File: config.mk
export PLATFORM = ihp-sg13g2
export DESIGN_NAME = led_fade_driver
export DESIGN_NICKNAME = d
export VERILOG_FILES = /design/src/rtl/led_fade_driver.sv
export SDC_FILE = /design/constraint.sdc
export NUM_CORES = 1
export LEC_CHECK = 0
export BUFFER_PORTS_ARGS = -buffer_cell sg13g2_buf_2
export CORE_ASPECT_RATIO = 0.5
export CORE_MARGIN = 24
export CORE_UTILIZATION = 59
export DETAILED_ROUTE_END_ITERATION = 16
export PLACE_DENSITY = 0.81
export SLEW_MARGIN = 20
export SYNTH_ARGS = -nofsm -noshare
export SYNTH_HDL_FRONTEND = slang
export SYNTH_SLANG_ARGS = --single-unit
File: constraint.sdc
create_clock -name clk -period 1.7 [get_ports clk]
set_input_delay 0.085 -clock clk [delete_from_list [all_inputs] [get_ports clk]]
set_output_delay 0.085 -clock clk [all_outputs]
set_load 0.02 [all_outputs]
File: src/rtl/led_fade_driver.sv
// Eight-LED fading driver: lit LEDs go to full brightness, unlit LEDs step down
// one level every DECAY_PERIODS PWM periods, and each level is rendered as PWM duty.
module led_fade_driver #(
    parameter int PWM_BITS      = 4,
    parameter int DECAY_PERIODS = 2
) (
    input  logic       clk,
    input  logic       rst,
    input  logic       pat_valid,
    input  logic [7:0] pat_in,
    output logic [7:0] led_out,
    output logic       decay_tick
);

    localparam logic [PWM_BITS-1:0] LVL_MAX  = '1;
    localparam logic [7:0]          PER_LAST = 8'(DECAY_PERIODS - 1);

    logic [7:0]                r_pat;
    logic [7:0][PWM_BITS-1:0]  r_level;
    logic [PWM_BITS-1:0]       r_pwm_cnt;
    logic [7:0]                r_per_cnt;

    logic                      w_period_end;
    logic                      w_decay;
    logic [7:0]                w_eff;
    logic [7:0][PWM_BITS-1:0]  w_level_nxt;
    logic [7:0]                w_led_nxt;

    assign w_period_end = (r_pwm_cnt == LVL_MAX);
    assign w_decay      = w_period_end && (r_per_cnt == PER_LAST);
    // A pattern arriving this cycle overrides the stored one, so a load that
    // coincides with a decay step lets newly cleared LEDs decay on that edge.
    assign w_eff        = pat_valid ? pat_in : r_pat;

    always_comb begin
        w_level_nxt = r_level;
        w_led_nxt   = '0;
        for (int i = 0; i < 8; i++) begin
            if (w_eff[i])
                w_level_nxt[i] = LVL_MAX;
            else if (w_decay && (r_level[i] != '0))
                w_level_nxt[i] = r_level[i] - 1'b1;
            w_led_nxt[i] = (r_level[i] > r_pwm_cnt);
        end
    end

    always_ff @(posedge clk or posedge rst) begin
        if (rst) begin
            r_pat      <= '0;
            r_level    <= '0;
            r_pwm_cnt  <= '0;
            r_per_cnt  <= '0;
            led_out    <= '0;
            decay_tick <= 1'b0;
        end else begin
            r_pwm_cnt  <= r_pwm_cnt + 1'b1;
            if (w_period_end)
                r_per_cnt <= (r_per_cnt == PER_LAST) ? 8'd0 : r_per_cnt + 8'd1;
            if (pat_valid)
                r_pat <= pat_in;
            r_level    <= w_level_nxt;
            led_out    <= w_led_nxt;
            decay_tick <= w_decay;
        end
    end

endmodule
==> summary.md <==
| Metric | Value |
|---|---|
| Status | finished, violations left |
| Failing checks | max-fanout violations |
| Area Overhead vs Synth | 12.3% |
| I/O Buffers | 19 |
| Well Taps | 0 |
| Commonest non-fill, non-tap cell in the layout | dfrbpq_1 |
| # resized after CTS | 0 |
| DR WL Metal4 | roughly 640 microns |
| Reg2reg path depth | 6 |
| Final Total Pwr | between 2 and 3 mW |
| Worst-margin pin slew | 0.222 ns |
| Worst-case vdd ir drop | roughly 11000 uV |
| Post-Synthesis Cells | around 320 |
| Final setup violation count | 0 |
| Synth Net Count | between 300 and 400 |
| Worst Hold Class | input port to register |
| Power Dens Cells | slightly below 500 mW/mm^2 |
| ANT nets after route | 0 |
| WP data required | 1.90 ns |
| Most frequent cells in the layout | 61 x dfrbpq_1, 39 x o21ai_1, 32 x inv_1, 25 x buf_1, 24 x buf_2 |
| Crit-path slowest cell | and4_1 |
| Syn_area_per_cell | roughly 17 sq um |
| Placed Area | ~0.0057 sq mm |
| Vias in the first global route | approximately 2500 |
| Multi-input gate area | about 0.0021 sq mm |
| Fin Clk Skew | between 0.003 and 0.004 ns |
| Fillers | between 300 and 400 |
| RR Startpoint | r_pwm_cnt[3] |
| Starting Density | 0.623 |
| Highest Clock Rate | 712 MHz |
| Synth unique cells | 25 |
| Portion of netlist area occupied by mux cells | 0 |
| Max Root-Sink Buffers | 2 |
| DRT Wirelength | just over 9 mm |
| Seq. cell area | ~0.003 sq mm |
| I/O pin total | 20 |
| Critical Path Max Stage Delay | roughly 0.26 ns |
| Clock latency on the worst-skew pair | ~0.33 ns |
| Fin. Hold Viols | 0 |
| Sequential area share after synthesis | 0.553 |
| Pleak | a little over 200 nW |
| Fin worst setup slack | roughly 0.30 ns |
| Peak fanout along the critical path | 8 |
| Initial antenna violation count | 0 |
| Placed instance count | roughly 350 |
| Post-CTS Setup Inserts | 0 |
| Initial DRT Pass Iterations | 4 |
| Tmin final | between 1 and 1.5 ns |
| First-pass GRT wire length | 15.4 mm |
| Synth warnings | 1 |
| XOR/XNOR Fraction of Synth Area | 0.0296 |
| Pin count of the biggest net entering global routing | 17 |
| WL Metal2 | 4.64 mm |
| Fin cells | around 370 |
| Max_slew headroom | 0.912 |
| Sink Count | between 60 and 70 |
| Max-fanout violation count | 1 |
| Mapped cell area | 0.00540 sq mm |
| Largest family of logic cells by synthesized area | simple AND/OR/NAND/NOR gates |
| CP startpoint kind | register |
| Finished Cell Area | a little over 0.006 sq mm |
| Hold-critical path depth | 3 |
| CTS tree | built |
| CTS Hold Buffers Added | 0 |
| Clock-pin slew on the worst setup and hold paths | 0.03 ns |
| Kind of end point of the critical path | register |
| CP arrival | 1.61 ns |
| Crit path kind | register to register |
| Setup TNS | 0 ns |
| Slew Limit Fails | 0 |
| Routability-driven placement congestion ratio | roughly 0.48 |
| Avg WL per Cell | ~25 microns |
| Core footprint | roughly 0.0087 sq mm |
| Max-Cap Viols | 0 |
| RSZ-0062 raised after global routing | false |
| Via Count | 2550 |
| Final #Nets | between 300 and 400 |
| Fin crit share | 0.826 |
| Total Routing Usage GR | 0.0629 |
| Average vias per placed instance | a little under 7 |
| Compound-Gate Fraction of Synth Area | 0.128 |
| DP Wirelength | about 6.6 mm |
| Grt ovf | 0 |
| Inserted Clock Buffers | 17 |
| DRC viols | 0 |
| Pre-CTS WS | ~0.33 ns |
| Simple-gate share of the synthesized area | 0.229 |
| #FFs+latches synth | 61 |
| Htree depth | 4 |
| Diode count | 0 |
| Fraction of layout cells with a size suffix above 1 | 0.115 |
| Rows | 17 |
| Die area | roughly 0.021 sq mm |
| Hold_sp | pat_in[1] |
| Die X | 183 microns |
| Die Ht | roughly 120 microns |
| Most used cell, CP | buf_1 |
| Cell Chain, Critical Path | and4_1, nand4_1, buf_1, buf_1, or4_1, nand3_1 |
| Iter 0 DRT Violations | about 240 |
| Crit path launch | r_pwm_cnt[3] |
| Clock root buffer | buf_4 |
| Metal3 routed WL | 4.06 mm |
[sequential cells by signal, summed over array words and instances (netlist names)]
register and count:
decay_tick 1, r_per_cnt 8, led_out 8, r_pwm_cnt 4
r_pat 8, r_level 32
[area by class of cell]
cell class,instances,share of cell area
clock inverter,3,0.00269
multi-input combinational,212,0.344
sequential,61,0.493
inverter,30,0.0272
clock buffer,17,0.0646
timing repair buffer,50,0.0682
[kinds of logic (layout without fill, tap and decap cells)]
| group | count (synthesis) | count (layout) |
|---|---|---|
| buffers and inverters | 43 | 100 |
| AND/OR/NAND/NOR | 128 | 128 |
| AO/OA/AOI/OAI | 73 | 73 |
| flip-flops | 61 | 61 |
| XOR/XNOR | 11 | 11 |
[cells in the mapped netlist (all sizes together)]
master	n	area, sq um
or4	8	116
or3	7	88.9
nand2b	17	154
and4	2	29.0
nand3	18	163
inv	30	165
buf	13	158
dfrbpq	61	2990
a22oi	14	152
nor4	17	185
o21ai	39	354
nand2	12	87.1
xor2	4	58.1
nor2	10	72.6
xnor2	7	102
a21oi	19	172
and2	1	9.07
a221oi	1	14.5
nor3	18	163
nand4	2	21.8
nor2b	16	145
[report_power, final]
part           switching, mW  internal, mW
logic                 0.0450        0.0226
registers            0.00204          1.81
clock network          0.397         0.712
total                  0.444          2.55
[metal layers]
layer,GRT usage,vias to the layer above,part of all wire
Metal1,-,1279,-
Metal2,0.160,1144,0.50
Metal3,0.0964,127,0.43
Metal4,0.00271,0,0.069
Metal5,0,-,0
[stage by stage]
step                 util  hold slack [ns]
floorplan               -            0.250
global placement    0.653            0.271
detailed placement  0.653            0.280
CTS                 0.700          0.00462
global route        0.700          0.00571
finish              0.700           0.0178
[final timing paths]
kind	to	slack, ns
worst max register to register	r_level[13]	0.30
worst max-delay path	r_level[13]	0.30
max in group asynchronous	r_level[20]	1.10
min in group asynchronous	r_level[7]	0.14
worst min-delay path	r_level[4]	0.02
worst min register to register	r_per_cnt[7]	0.28
[critical path, delay by kind of cell (launching register included)]
kind          cells  cell delay [ns]
simple gates      4             0.71
buf+inv           2             0.33
flops             1             0.24
No activity file was read; power rests on OpenSTA's default activity.
